$ cat src/rtl/matmul_pkg.sv
// matmul_pkg: shared types and width/index helpers for the matmul_engine block.
package matmul_pkg;

  // Controller states: operand load, result computation, result set complete.
  typedef enum logic [1:0] {
    LOAD    = 2'd0,
    COMPUTE = 2'd1,
    DONE    = 2'd2
  } state_t;

  // Result address width: enough to index all N*N result entries.
  function automatic int calc_aw(input int n);
    return $clog2(n * n);
  endfunction

  // Result width: full product width plus growth for an N-term sum.
  function automatic int calc_ow(input int n, input int dw);
    return 2 * dw + $clog2(n);
  endfunction

  // Row index of a row-major element index.
  function automatic int row_of(input int k, input int n);
    return k / n;
  endfunction

  // Column index of a row-major element index.
  function automatic int col_of(input int k, input int n);
    return k % n;
  endfunction

endpackage

$ cat src/rtl/matmul_dot_unit.sv
// matmul_dot_unit: combinational N-lane dot product of one row of A with one
// column of B. MATMUL_SIGNED_EN selects two's-complement operands; otherwise
// operands are unsigned.
module matmul_dot_unit
  import matmul_pkg::*;
#(
  parameter int N  = 3,
  parameter int DW = 4,
  parameter int OW = calc_ow(N, DW)
) (
  input  logic [N-1:0][DW-1:0] a_row,
  input  logic [N-1:0][DW-1:0] b_col,
  output logic [OW-1:0]        dot
);

  logic [OW-1:0] prod_ext [N];

  // One multiplier per lane; operands are widened before the multiply so the
  // full 2*DW-bit product is kept, then extended to the result width.
  for (genvar gi = 0; gi < N; gi++) begin : g_lane
`ifdef MATMUL_SIGNED_EN
    logic signed [2*DW-1:0] prod;
    assign prod = $signed({{DW{a_row[gi][DW-1]}}, a_row[gi]}) *
                  $signed({{DW{b_col[gi][DW-1]}}, b_col[gi]});
    assign prod_ext[gi] = {{(OW-2*DW){prod[2*DW-1]}}, prod};
`else
    logic [2*DW-1:0] prod;
    assign prod = {{DW{1'b0}}, a_row[gi]} * {{DW{1'b0}}, b_col[gi]};
    assign prod_ext[gi] = {{(OW-2*DW){1'b0}}, prod};
`endif
  end

  // Sum the lane products; OW bits hold the exact sum in both number formats.
  always_comb begin
    dot = '0;
    for (int l = 0; l < N; l++) begin
      dot = dot + prod_ext[l];
    end
  end

endmodule

$ cat src/rtl/matmul_engine.sv
// matmul_engine: N x N matrix multiplier. Operands stream in over a
// valid/ready handshake (A then B, row-major), one result element is computed
// per enabled cycle, and results are read through a registered address port.
// MATMUL_SIGNED_EN selects two's-complement arithmetic (default: unsigned).
module matmul_engine
  import matmul_pkg::*;
#(
  parameter int N  = 3,
  parameter int DW = 4,
  parameter int AW = calc_aw(N),
  parameter int OW = calc_ow(N, DW)
) (
  input  logic          ic,
  input  logic          mr,
  input  logic          en,
  input  logic          in_valid,
  output logic          in_ready,
  input  logic [DW-1:0] in_data,
  output logic          busy,
  output logic          done,
  input  logic [AW-1:0] rd_addr,
  output logic [OW-1:0] rd_data
);

  localparam int NN = N * N;
  // Load counter spans 0..2*N*N-1, one bit wider than the element index.
  localparam int LW = AW + 1;
  localparam logic [LW-1:0] LD_LAST = LW'(2 * NN - 1);
  localparam logic [LW-1:0] LD_B0   = LW'(NN);
  localparam logic [AW-1:0] K_LAST  = AW'(NN - 1);

  state_t               state_reg;
  logic [LW-1:0]        ld_cnt_reg;
  logic [AW-1:0]        k_reg;
  logic [DW-1:0]        a_mem [NN];
  logic [DW-1:0]        b_mem [NN];
  logic [OW-1:0]        r_mem [NN];

  logic                 accept;
  logic [AW-1:0]        a_idx;
  logic [AW-1:0]        b_idx;
  int                   row_idx;
  int                   col_idx;
  logic [N-1:0][DW-1:0] a_row;
  logic [N-1:0][DW-1:0] b_col;
  logic [OW-1:0]        dot;

  // Operands are accepted in LOAD and DONE; held low while in reset.
  assign in_ready = mr & en & (state_reg != COMPUTE);
  assign accept   = in_valid & in_ready;
  assign busy     = (state_reg == COMPUTE);
  assign done     = (state_reg == DONE);

  assign a_idx   = ld_cnt_reg[AW-1:0];
  assign b_idx   = AW'(ld_cnt_reg - LD_B0);
  assign row_idx = row_of(int'(k_reg), N);
  assign col_idx = col_of(int'(k_reg), N);

  // Gather row i of A and column j of B for the element being computed.
  for (genvar gi = 0; gi < N; gi++) begin : g_gather
    assign a_row[gi] = a_mem[AW'(row_idx * N + gi)];
    assign b_col[gi] = b_mem[AW'(gi * N + col_idx)];
  end

  matmul_dot_unit #(
    .N  (N),
    .DW (DW),
    .OW (OW)
  ) u_dot (
    .a_row (a_row),
    .b_col (b_col),
    .dot   (dot)
  );

  // Controller, operand storage and result bank; everything freezes when en=0.
  always_ff @(posedge ic or negedge mr) begin
    if (!mr) begin
      state_reg  <= LOAD;
      ld_cnt_reg <= '0;
      k_reg      <= '0;
      for (int e = 0; e < NN; e++) begin
        a_mem[e] <= '0;
        b_mem[e] <= '0;
        r_mem[e] <= '0;
      end
    end else if (en) begin
      case (state_reg)
        LOAD: begin
          if (accept) begin
            if (ld_cnt_reg < LD_B0) begin
              a_mem[a_idx] <= in_data;
            end else begin
              b_mem[b_idx] <= in_data;
            end
            if (ld_cnt_reg == LD_LAST) begin
              state_reg  <= COMPUTE;
              ld_cnt_reg <= '0;
              k_reg      <= '0;
            end else begin
              ld_cnt_reg <= ld_cnt_reg + LW'(1);
            end
          end
        end
        COMPUTE: begin
          r_mem[k_reg] <= dot;
          if (k_reg == K_LAST) begin
            state_reg <= DONE;
            k_reg     <= '0;
          end else begin
            k_reg <= k_reg + AW'(1);
          end
        end
        DONE: begin
          // A new job starts with its first operand; previous results stay
          // readable until COMPUTE overwrites them.
          if (accept) begin
            a_mem[0]   <= in_data;
            ld_cnt_reg <= LW'(1);
            state_reg  <= LOAD;
          end
        end
        default: state_reg <= LOAD;
      endcase
    end
  end

  // Registered result read; runs regardless of en, out-of-range reads give 0.
  always_ff @(posedge ic or negedge mr) begin
    if (!mr) begin
      rd_data <= '0;
    end else if (int'(rd_addr) < NN) begin
      rd_data <= r_mem[rd_addr];
    end else begin
      rd_data <= '0;
    end
  end

endmodule

$ cat config.mk
export PLATFORM = asap7
export DESIGN_NAME = matmul_engine
export DESIGN_NICKNAME = d
export VERILOG_FILES = /design/src/rtl/matmul_pkg.sv /design/src/rtl/matmul_dot_unit.sv /design/src/rtl/matmul_engine.sv
export SDC_FILE = /design/constraint.sdc
export NUM_CORES = 1
export LEC_CHECK = 0
export ABC_AREA = 1
export BUFFER_PORTS_ARGS = -buffer_cell BUFx4_ASAP7_75t_R
export CAP_MARGIN = 20
export CORE_ASPECT_RATIO = 2
export CORE_MARGIN = 2
export CORE_UTILIZATION = 45
export CORNER = BC
export CTS_CLUSTER_DIAMETER = 25
export DETAILED_ROUTE_END_ITERATION = 7
export SLEW_MARGIN = 20
export SYNTH_ARGS = -nofsm -noshare
export SYNTH_HDL_FRONTEND = slang
export SYNTH_HIERARCHICAL = 1
export SYNTH_MINIMUM_KEEP_SIZE = 0
export SYNTH_SLANG_ARGS = --single-unit
$ cat constraint.sdc
# times in ps, capacitances in fF
create_clock -name ic -period 1720 [get_ports ic]
set_clock_uncertainty 15 [all_clocks]
set_input_delay 86 -clock ic [delete_from_list [all_inputs] [get_ports ic]]
set_output_delay 86 -clock ic [all_outputs]
set_load 2 [all_outputs]
After elaboration in Yosys (flattened, before gate mapping)
Index checks and enable logic that the tools add are counted.
{"block": "word_totals", "out_inout_bits": 13, "n_memories": 0, "in_bits": 12, "reg_bits": 183, "rom_bits": 0, "mem_bits_rw": 0, "latch_bits": 0}
{"block": "classes", "eq_ne": 10, "shifts": 0, "n_reduce_logical": 13, "div": 2, "add_sub_neg": 9, "bitwise_logic": 14, "n_mux": 48, "mul": 4, "order_cmp": 15}
{"operator": "$bmux W4 S4", "count": 6}
{"operator": "$bwmux W90", "count": 1}
{"operator": "$bwmux W36", "count": 2}
{"operator": "$mux W36", "count": 2}
{"operator": "$mux W4", "count": 18}
{"operator": "$bmux W10 S4", "count": 1}
{"operator": "$demux W10 S4", "count": 1}
{"operator": "$mux W10", "count": 4}
{"operator": "$demux W4 S4", "count": 2}
{"operator": "$div A5 B3 Y32 const B", "count": 1}
{"operator": "$mod A5 B3 Y32 const B", "count": 1}
{"operator": "$mul A32 B3 Y4 const B", "count": 1}
{"operator": "$ge A4 B5 Y1 const B", "count": 6}
{"operator": "$mul A4 B4 Y8", "count": 3}
{"operator": "$not A4 Y4", "count": 6}
{"operator": "$ge A5 B5 Y1 const B", "count": 4}
{"operator": "$not A4 Y5", "count": 4}
{"operator": "$pmux W4 S2", "count": 2}
{"operator": "$reduce_and A4 Y1", "count": 4}
{"operator": "$lt A5 B1 Y1 const B", "count": 3}
{"operator": "$mux W5", "count": 3}
{"operator": "$add A10 B8 Y10", "count": 1}
{"operator": "$pmux W5 S2", "count": 1}
{"operator": "$reduce_and A5 Y1", "count": 2}
{"operator": "24 further kinds", "count": 36}

Longest topological paths before layout
Gate-level depths: netlist of the first run.
{"block": "depth", "word_depth": 11, "ltp_mapped": 30, "mapped_depth_nobuf": 28}

By module
The synthesis of the first run kept the hierarchy.
{"module": "matmul_engine", "cells_each": 1115, "area_per_inst_um2": 155.554, "instances": 1}
{"module": "matmul_dot_unit", "cells_each": 213, "area_per_inst_um2": 22.730, "instances": 1}

Worst setup path after synthesis of the first run
No wires, ideal clock.
{"block": "synth_path", "path_kind": "reg2reg", "from": "reg k_reg[3]", "to": "reg r_mem[28] (netlist name)", "slack_ps": 1074.9, "path_buffers": 4, "arrival_time_ps": 615.4, "stages_incl_launch_ff": 31, "path_cell_list": "DFFASRHQNx1 > BUFx6f > INVx3 > AOI21x1 > AOI21x1 > BUFx6f > AOI21x1 > BUFx4f > NOR2x1 > OAI21x1 > AOI21x1 > OAI21x1 > NAND2x1 > AND2x2 > FAx1 > INVx1 > FAx1 > INVx1 > FAx1 > INVx1 > FAx1 > INVx1 > FAx1 > NOR2x1 > AND3x1 > OR2x2 > AOI21x1 > NOR2x1 > XOR2x2 > BUFx2 > OA21x2"}
{"element": "start, declared", "line": "matmul_engine.sv:34", "text": "logic [AW-1:0] k_reg;"}
{"element": "start signal, assigned", "line": "matmul_engine.sv:110", "text": "k_reg <= k_reg + AW'(1);"}
{"element": "end signal, assigned by index", "line": "matmul_engine.sv:105", "text": "r_mem[k_reg] <= dot;"}
{"element": "end, declared", "line": "matmul_engine.sv:37", "text": "logic [OW-1:0] r_mem [NN];"}

==> results of run 1 <==
[worst paths after layout]
kind / slack [ps] / start / endpoint / cells past startpoint
worst max-delay path: 952 / k_reg[2] / r_mem[58] / 29
worst min register to register: 21 / r_mem[0] / rd_data[0] / 1
worst max register to register: 952 / k_reg[2] / r_mem[58] / 29
max in group asynchronous: 1464 / mr / b_mem[7] / 3
worst min-delay path: 20 / mr / r_mem[89] / 1
min in group ic: 21 / r_mem[0] / rd_data[0] / 1
[layout make-up]
| cell class | instances | area [um2] |
|---|---|---|
| Fill cell | 2104 | 192 |
| Multi-Input combinational cell | 933 | 96.7 |
| Sequential cell | 183 | 69.4 |
| Tie cell | 183 | 8.00 |
| Inverter | 140 | 6.30 |
| Tap cell | 206 | 6.01 |
| Clock buffer | 21 | 5.76 |
| Timing Repair Buffer | 31 | 3.53 |
| Clock inverter | 11 | 1.53 |
[logic make-up after synthesis]
kind of cell,after synthesis,synth area share [%]
DFF,183,38.9
and+or+nand+nor,444,22.9
xor gates and xnor gates,34,3.07
other,1,0.0245
AOI/OAI and AO/OA,427,25.1
buffers and inverters,211,6.84
adders and majority gates,28,3.16
[cell usage in the layout, fill, tap and decap left out, types with 2 or more instances in the layout]
master,synthesis,routed
NAND2x1,196,196
DFFASRHQNx1,183,183
TIEHIx1,1,183
AO21x1,169,169
INVx1,134,134
NOR2x1,126,126
OA21x2,104,104
OAI21x1,77,77
AND2x2,55,55
AOI21x1,35,35
AND3x1,32,32
XOR2x2,32,32
FAx1,27,27
BUFx4,0,24
BUFx16f,0,16
OAI22x1,15,15
AOI211x1,12,12
NAND2x2,10,10
NOR3x1,8,8
AOI22x1,6,6
OR4x1,6,6
INVx5,0,5
INVx3,2,4
INVx4,2,4
AND2x4,4,4
OA211x2,4,4
AO32x1,4,4
BUFx2,57,3
BUFx12,0,3
BUFx3,6,3
INVx2,2,2
CKINVDCx6p67,0,2
OR2x2,2,2
[critical path, delay by kind of cell (launching register included)]
| kind | cells | cell delay [ps] |
|---|---|---|
| simple gates | 11 | 188 |
| buf+inv | 7 | 134 |
| flops | 1 | 73 |
| xor+xnor | 1 | 33 |
| compound gates | 5 | 67 |
| fa+ha+maj | 5 | 193 |
[metrics by stage]
step / util (%) / worst slack (ps) / std cells
2_1_floorplan: - / 1075 / 1510
3_3_place_gp: 48.6 / 940 / 1672
3_5_place_dp: 48.7 / 977 / 1674
4_1_cts: 50.6 / 963 / 1706
5_1_grt: 50.7 / 931 / 1708
6_report: 50.7 / 952 / 1708
[routing by layer]
layer  up-vias  GRT usage (%)
M7           -              0
M6           0              0
M5           0           2.61
M4          70           1.20
M3         444           21.3
M2        6748           14.7
M1        4398              -
==> impl_metrics.yaml, run 1 <==
outcome:
  status: "completed"
critical_path:
  critical_path.endpoint_type: "register"
  arrival_ps: 796
  slowest_delay_ps: 73
  cp-start-kind: "register"
  critPathRequiredTime_ps: 1748
  crit_slowest_cell: "DFFASRHQNx1"
  crit_path_max_fanout: 53
  worstSetupPathType: "register to register"
placement:
  placed_area_um2: 190
  hpwl_um: 3030
  gp_congestion: 0.616
  port_buffers: 24
drt:
  wire_per_inst_um: 2.32
  drc: 0
  via_per_inst: 6.83
  wl_m4_um: 183
  dr_wl_m3_um: 2450
  drtAntennaViolNets: 0
  wl_m2_um: 1210
  drtIter0Drc: 177
  dr.pass1.iters: 4
  highest_layer: "M5"
  wl_um: 3970
  via_count: 11660
cells_and_area:
  drive_above_1_share_pct: 19.0
  largest_reg_flops: 90
  finish.instance_area_um2: 197
  largest-register: "r_mem"
  syn_to_final_growth_pct: 10.6
  reg.largest.list: "r_mem (90), a_mem (36), b_mem (36)"
  diodes: 0
  nets: 1528
timing:
  rsz0062_at_grt: "false"
  drv_slew: 0
  period_needed_ps: 768
  finalHoldWorstSlack_ps: 20.3
  finalCritPeriodShare_pct: 44.7
  max_slew_margin_pct: 40.3
  final_hold_viol_count: 0
  fin_setup_tns_ps: 0
  tightestPinTransition_ps: 191
  final-setup-viol-count: 0
  fmax_mhz: 1300
synthesis:
  yosysMostFrequentCell: "NAND2x1"
  yosys.area.top_type: "DFFASRHQNx1"
  synth_commonest_cells: "NAND2x1 (196), DFFASRHQNx1 (183), AO21x1 (169)"
  synth_area_um2: 178
  yosysUniqueCellTypes: 40
  synth.avg_cell_area_um2: 0.134
  synthArstFlopShare_pct: 100
  yosysWarnings: 33
  synth_area_leaders: "DFFASRHQNx1 (39%), NAND2x1 (9.6%), AO21x1 (8.3%)"
  syn_inst: 1328
  ys_ff_latch: 183
  synth_seq_area_share_pct: 38.9
  ys.flop_type: "DFFASRHQNx1"
  yosysTopAreaCellShare_pct: 38.9
global_route:
  grt_max_degree: 69
  grt_pass1_wl_um: 6080
  first_global_vias: 10969
  grt.overflow.total: 0
  grt_use_total_pct: 8.39
floorplan:
  fp.dieArea_um2: 581
  die_h_um: 32.1
  coreArea_um2: 389
  rows: 103
  fp.dieW_um: 18.1
  io_pins: 25
  start_util_pct: 45.8
cts:
  ctsResizeCount: 0
  worstSkewPairLatency_ps: 66
  cts_sinks: 183
  numCtsBuffers: 17
  ctsHoldBuffers: 0
  cts_setup_buffers: 0
  cts_tree: "built"
  root_buffer: "BUFx8"
  clk_pin_slew_ps: 11
  cts-htree-levels: 4
  cts.path.max_buffers: 2
min_path:
  hold_path_class: "primary input to async pin"
job:
  cap_violations: 0
Power of run 1 is not shown: default switching activity piles up to over one toggle a cycle in this logic, so the estimate is an artifact.
==> run 2: changes to the inputs <==
--- a/config.mk
+++ b/config.mk
@@ -5,7 +5,7 @@
 export SDC_FILE = /design/constraint.sdc
 export NUM_CORES = 1
 export LEC_CHECK = 0
-export ABC_AREA = 1
+export ABC_AREA = 0
 export BUFFER_PORTS_ARGS = -buffer_cell BUFx4_ASAP7_75t_R
 export CAP_MARGIN = 20
 export CORE_ASPECT_RATIO = 2
==> constraint.sdc (replaced) <==
# times in ps, capacitances in fF
create_clock -name ic -period 760 [get_ports ic]
set_clock_uncertainty 15 [all_clocks]
set_input_delay 38 -clock ic [delete_from_list [all_inputs] [get_ports ic]]
set_output_delay 38 -clock ic [all_outputs]
set_load 2 [all_outputs]
==> run 2 against run 1 <==
Effect of this change:
- wire length increased by 1.2%
- worst setup slack got worse by 910 ps
- critical path depth decreased by 6
- fmax is 7.4% higher
- clock-buffer cell count decreased by 1
- register-to-register slack worse by 910 ps
- global-route usage rose by 0.058 points
- die area down 0.98%
- non-clock buffer count up 15
- synthesized area is 1.2% lower
- final area decreased by 1.7%
- largest cell class unchanged
==> impl_metrics.yaml, run 2 <==
critical_path:
  critical_path.endpoint_type: "register"
  worstSetupPathType: "register to register"
  crit_path_max_fanout: 12
  worstSetupEndpoint: "r_mem[88]"
  crit_start: "k_reg[1]"
  r2r_start: "k_reg[1]"
  reg2reg_slack_ps: 45
  r2r-end: "r_mem[88]"
  reg2reg_depth: 23
  cp-start-kind: "register"
  critPathRequiredTime_ps: 789
  arrival_ps: 744
synthesis:
  syn_inst: 1290
  yosysUniqueCellTypes: 50
  synth_area_um2: 176
  yosys.area.top_type: "DFFASRHQNx1"
  synthArstFlopShare_pct: 100
  yosysTopAreaCellShare_pct: 39.4
  synth_commonest_cells: "DFFASRHQNx1 (183), NAND2x1 (168), INVx1 (143)"
  ys_ff_latch: 183
  synth.avg_cell_area_um2: 0.137
  synth_seq_area_share_pct: 39.4
  yosysWarnings: 33
  yosysMostFrequentCell: "DFFASRHQNx1"
  synth_area_leaders: "DFFASRHQNx1 (39%), NAND2x1 (8.3%), AO21x1 (6.6%)"
  ys.flop_type: "DFFASRHQNx1"
floorplan:
  die_h_um: 32.0
  io_pins: 25
  fp.dieArea_um2: 575
  rows: 103
  coreArea_um2: 387
  start_util_pct: 45.5
  fp.dieW_um: 18.0
drt:
  drc: 0
  wl_um: 4020
  drtIter0Drc: 286
  drtAntennaViolNets: 0
  via_per_inst: 7.01
  wire_per_inst_um: 2.42
  via_count: 11658
  dr.pass1.iters: 4
cts:
  worstSkewPairLatency_ps: 63
  ctsResizeCount: 0
  cts_sinks: 183
  clk_pin_slew_ps: 11
  ctsHoldBuffers: 8
  numCtsBuffers: 17
  cts_tree: "built"
  cts.path.max_buffers: 2
  cts_setup_buffers: 0
  root_buffer: "BUFx8"
  cts-htree-levels: 4
outcome:
  status: "completed"
cells_and_area:
  largest-register: "r_mem"
  multi_input_area_um2: 92.0
  fill_cells: 2078
  largest_reg_flops: 90
  layout.cells.most_common_list: "DFFASRHQNx1 (183), TIEHIx1 (183), NAND2x1 (168), INVx1 (143), AO21x1 (132)"
  regArea_um2: 69.4
  syn_to_final_growth_pct: 10.0
  diodes: 0
  drive_above_1_share_pct: 24.7
  nets: 1483
  reg.largest.list: "r_mem (90), a_mem (36), b_mem (36)"
placement:
  gp_congestion: 0.611
  port_buffers: 24
  hpwl_um: 2960
job:
  cap_violations: 0
global_route:
  grt_max_degree: 110
  grt_pass1_wl_um: 6130
  first_global_vias: 11045
  grt_use_total_pct: 8.45
  grt.overflow.total: 0
timing:
  fin_setup_tns_ps: 0
  fmax_mhz: 1400
  finalCritPeriodShare_pct: 94.1
  period_needed_ps: 715
  rsz0062_at_grt: "false"
  max_slew_margin_pct: 21.4
  tightestPinTransition_ps: 251
  final-setup-viol-count: 0
  final_hold_viol_count: 0
  drv_slew: 0
min_path:
  hold_path_class: "primary input to async pin"
-- run 2: cell types whose count changed after synthesis, sizes merged, moves of 26 or more --
cell	previous run	this run
OAI21	77	11
OA211	4	44
OR3	0	40
AO21	169	134
NAND2	206	172
NOR2	127	97
AOI21	35	8
XNOR2	1	27
-- run 2: worst max-delay path, cell delays in order (launching register included) --
cell and delay [ps]:
DFFASRHQNx1 71, INVx3 18, OR3x1 44, NAND3x1 54, AOI221x1 30, AO21x1 28
NAND2x1 20, INVx1 12, FAx1 30, INVx1 14, FAx1 31, INVx1 14
FAx1 30, INVx1 15, FAx1 30, INVx1 13, FAx1 63, NOR2x1 25
AO31x2 27, AO221x1 22, AND3x1 19, XOR2x2 34, AND3x1 21, AO21x1 12
-- run 2: kinds of logic after synthesis --
family | synth area share [%]
AO/OA/AOI/OAI | 22.1
flip-flops | 39.4
buffers and inverters | 8.37
XOR/XNOR | 3.29
adder cells (fa/ha/maj) | 3.50
AND/OR/NAND/NOR | 23.3
other | 0.0248
-- run 2: stage by stage --
step / std cells / utilization, % / cell area, um2 / setup WS (ps) / hold slack [ps]
6_report: 1663 / 50.0 / 194 / 45.0 / 2.55
5_1_grt: 1663 / 50.0 / 194 / 18.4 / 1.17
4_1_cts: 1663 / 50.0 / 194 / 48.0 / 0.552
3_5_place_dp: 1623 / 47.9 / 186 / 52.0 / 31.3
3_3_place_gp: 1623 / 47.9 / 186 / 60.0 / 31.7
2_1_floorplan: 1472 / - / 184 / 129 / 6.10
-- run 2: how the worst min path moves through the flow --
stage	slack (ps)	to	cells past startpoint	start
floorplan	6	a_mem[0]	0	mr
global placement	32	rd_data[0]	2	r_mem[0]
detailed placement	31	rd_data[0]	2	r_mem[0]
CTS	0.6	state_reg[1]	4	en
global route	1	b_mem[35]	3	in_data[3]
finish	3	r_mem[40]	3	mr
-- run 2: cell type report --
class / count / share of cell area [%]
Timing Repair Buffer: 46 / 2.23
Clock buffer: 20 / 2.99
Sequential cell: 183 / 35.8
Tap cell: 206 / 3.10
Clock inverter: 12 / 0.963
Multi-Input combinational cell: 867 / 47.5
Tie cell: 183 / 4.13
Inverter: 146 / 3.33
-- run 2: metal layers --
metal	global-route usage, %	share of wire [%]	routed length, um	vias to the layer above
M7	0	0	0	-
M6	0	0	0	0
M5	2.09	2.6	104	0
M4	1.35	4.5	179	58
M3	21.6	62	2490	463
M2	15.0	31	1250	6774
M1	-	-	-	4363
Power of run 2 is left out for the same reason.
==> run 3: changes to the inputs <==
--- a/config.mk
+++ b/config.mk
@@ -5,7 +5,7 @@
 export SDC_FILE = /design/constraint.sdc
 export NUM_CORES = 1
 export LEC_CHECK = 0
-export ABC_AREA = 0
+export ABC_AREA = 1
 export BUFFER_PORTS_ARGS = -buffer_cell BUFx4_ASAP7_75t_R
 export CAP_MARGIN = 20
 export CORE_ASPECT_RATIO = 2
==> run 3 against run 2 <==
Effect of this change:
- die area up 0.99%
- register-to-register slack worse by 12 ps
- via count rose by 1.1%
- fmax down 1.7%
- cell count rose by 3.8%
- sequential cell count stayed put
- sequential share of layout area is 0.94 points lower
- final area increased by 2.7%
- wire length is 0.57% lower
==> impl_metrics.yaml, run 3 (synthesis gave the netlist of run 1 again) <==
global_route:
  grt_use_total_pct: 8.47
  grt.overflow.total: 0
  first_global_vias: 10986
  grt_max_degree: 95
  grt_pass1_wl_um: 6140
drt:
  wl_um: 3990
  wl_m2_um: 1240
  wl_m4_um: 172
  dr.pass1.iters: 4
  via_per_inst: 6.83
  drc: 0
  drtIter0Drc: 180
  via_count: 11787
  wire_per_inst_um: 2.31
  drtAntennaViolNets: 0
  dr_wl_m3_um: 2480
cells_and_area:
  layout.cells.most_common_list: "NAND2x1 (196), DFFASRHQNx1 (183), TIEHIx1 (183), AO21x1 (169), INVx1 (134)"
  nets: 1546
  drive_above_1_share_pct: 19.9
  final_common_cell: "NAND2x1"
  largest-register: "r_mem"
  reg.largest.list: "r_mem (90), a_mem (36), b_mem (36)"
  diodes: 0
  syn_to_final_growth_pct: 11.6
  largest_reg_flops: 90
timing:
  period_needed_ps: 727
  final-setup-viol-count: 0
  finalCritPeriodShare_pct: 95.7
  max_slew_margin_pct: 30.6
  layout_setup_ws_ps: 32.5
  fin_setup_tns_ps: 0
  rsz0062_at_grt: "false"
  finalHoldWorstSlack_ps: 2.76
  fmax_mhz: 1370
  tightestPinTransition_ps: 222
  drv_slew: 0
  final_hold_viol_count: 0
min_path:
  hp-start: "rd_addr[3]"
  hold_end: "rd_data[0]"
  hold_path_class: "primary input to register"
  min_path_cells: 4
outcome:
  status: "completed"
placement:
  port_buffers: 24
  dp_slack_ps: 53.5
  hpwl_um: 3010
  gp_congestion: 0.588
critical_path:
  critical_path.endpoint_type: "register"
  crit_slowest_cell: "DFFASRHQNx1"
  r2r_start: "k_reg[2]"
  slowest_delay_ps: 71
  reg2reg_depth: 29
  r2r-end: "r_mem[78]"
  crit_path_max_fanout: 53
  reg2reg_slack_ps: 33
  worstSetupPathType: "register to register"
  arrival_ps: 756
  cp-start-kind: "register"
  critPathRequiredTime_ps: 789
cts:
  numCtsBuffers: 17
  cts_setup_buffers: 0
  ctsResizeCount: 0
  ctsHoldBuffers: 19
  cts_tree: "built"
  cts.path.max_buffers: 2
  clk_pin_slew_ps: 14
  cts_sinks: 183
  root_buffer: "BUFx8"
  cts-htree-levels: 4
  worstSkewPairLatency_ps: 64
floorplan:
  start_util_pct: 45.8
  die_h_um: 32.1
  fp.dieArea_um2: 581
  io_pins: 25
  coreArea_um2: 389
  rows: 103
  fp.dieW_um: 18.1
job:
  cap_violations: 0
==> run 3: worst max-delay path by stage <==
stage	startpoint	end	cells past startpoint
after floorplan	k_reg[3]	r_mem[28]	30
after global placement	k_reg[2]	r_mem[58]	27
after detailed placement	k_reg[2]	r_mem[88]	27
after CTS	k_reg[2]	r_mem[38]	29
after global routing	k_reg[2]	r_mem[78]	29
final	k_reg[2]	r_mem[78]	29
==> run 3: through the flow <==
stage	instances	area, um2	util (%)
2_1_floorplan	1510	186	-
4_1_cts	1725	199	51.1
6_report	1726	199	51.2
5_1_grt	1726	199	51.2
3_5_place_dp	1674	189	48.7
3_3_place_gp	1674	189	48.7
==> run 3: worst max-delay path: cells and delay by family (launching register included) <==
kind / cells / cell delay, ps
xor gates and xnor gates: 1 / 33
DFF: 1 / 71
buffers and inverters: 7 / 115
adders and majority gates: 5 / 190
AOI/OAI and AO/OA: 5 / 70
and+or+nand+nor: 11 / 180
==> run 3: layout make-up <==
| class | count | area [um2] |
|---|---|---|
| timing repair buffer | 49 | 4.71 |
| sequential | 183 | 69.4 |
| multi-input combinational | 933 | 96.7 |
| tap | 206 | 6.01 |
| inverter | 140 | 6.30 |
| tie | 183 | 8.00 |
| fill | 2145 | 190 |
| clock inverter | 11 | 1.79 |
| clock buffer | 21 | 6.18 |
==> run 3: per-layer routing <==
metal / share of wire [%] / track usage [%] / vias to the layer above
M7: 0 / 0 / -
M6: 0 / 0 / 0
M5: 2.5 / 2.26 / 0
M4: 4.3 / 1.20 / 47
M3: 62 / 21.6 / 432
M2: 31 / 15.1 / 6874
M1: - / - / 4434
Power of run 3 is left out for the same reason.
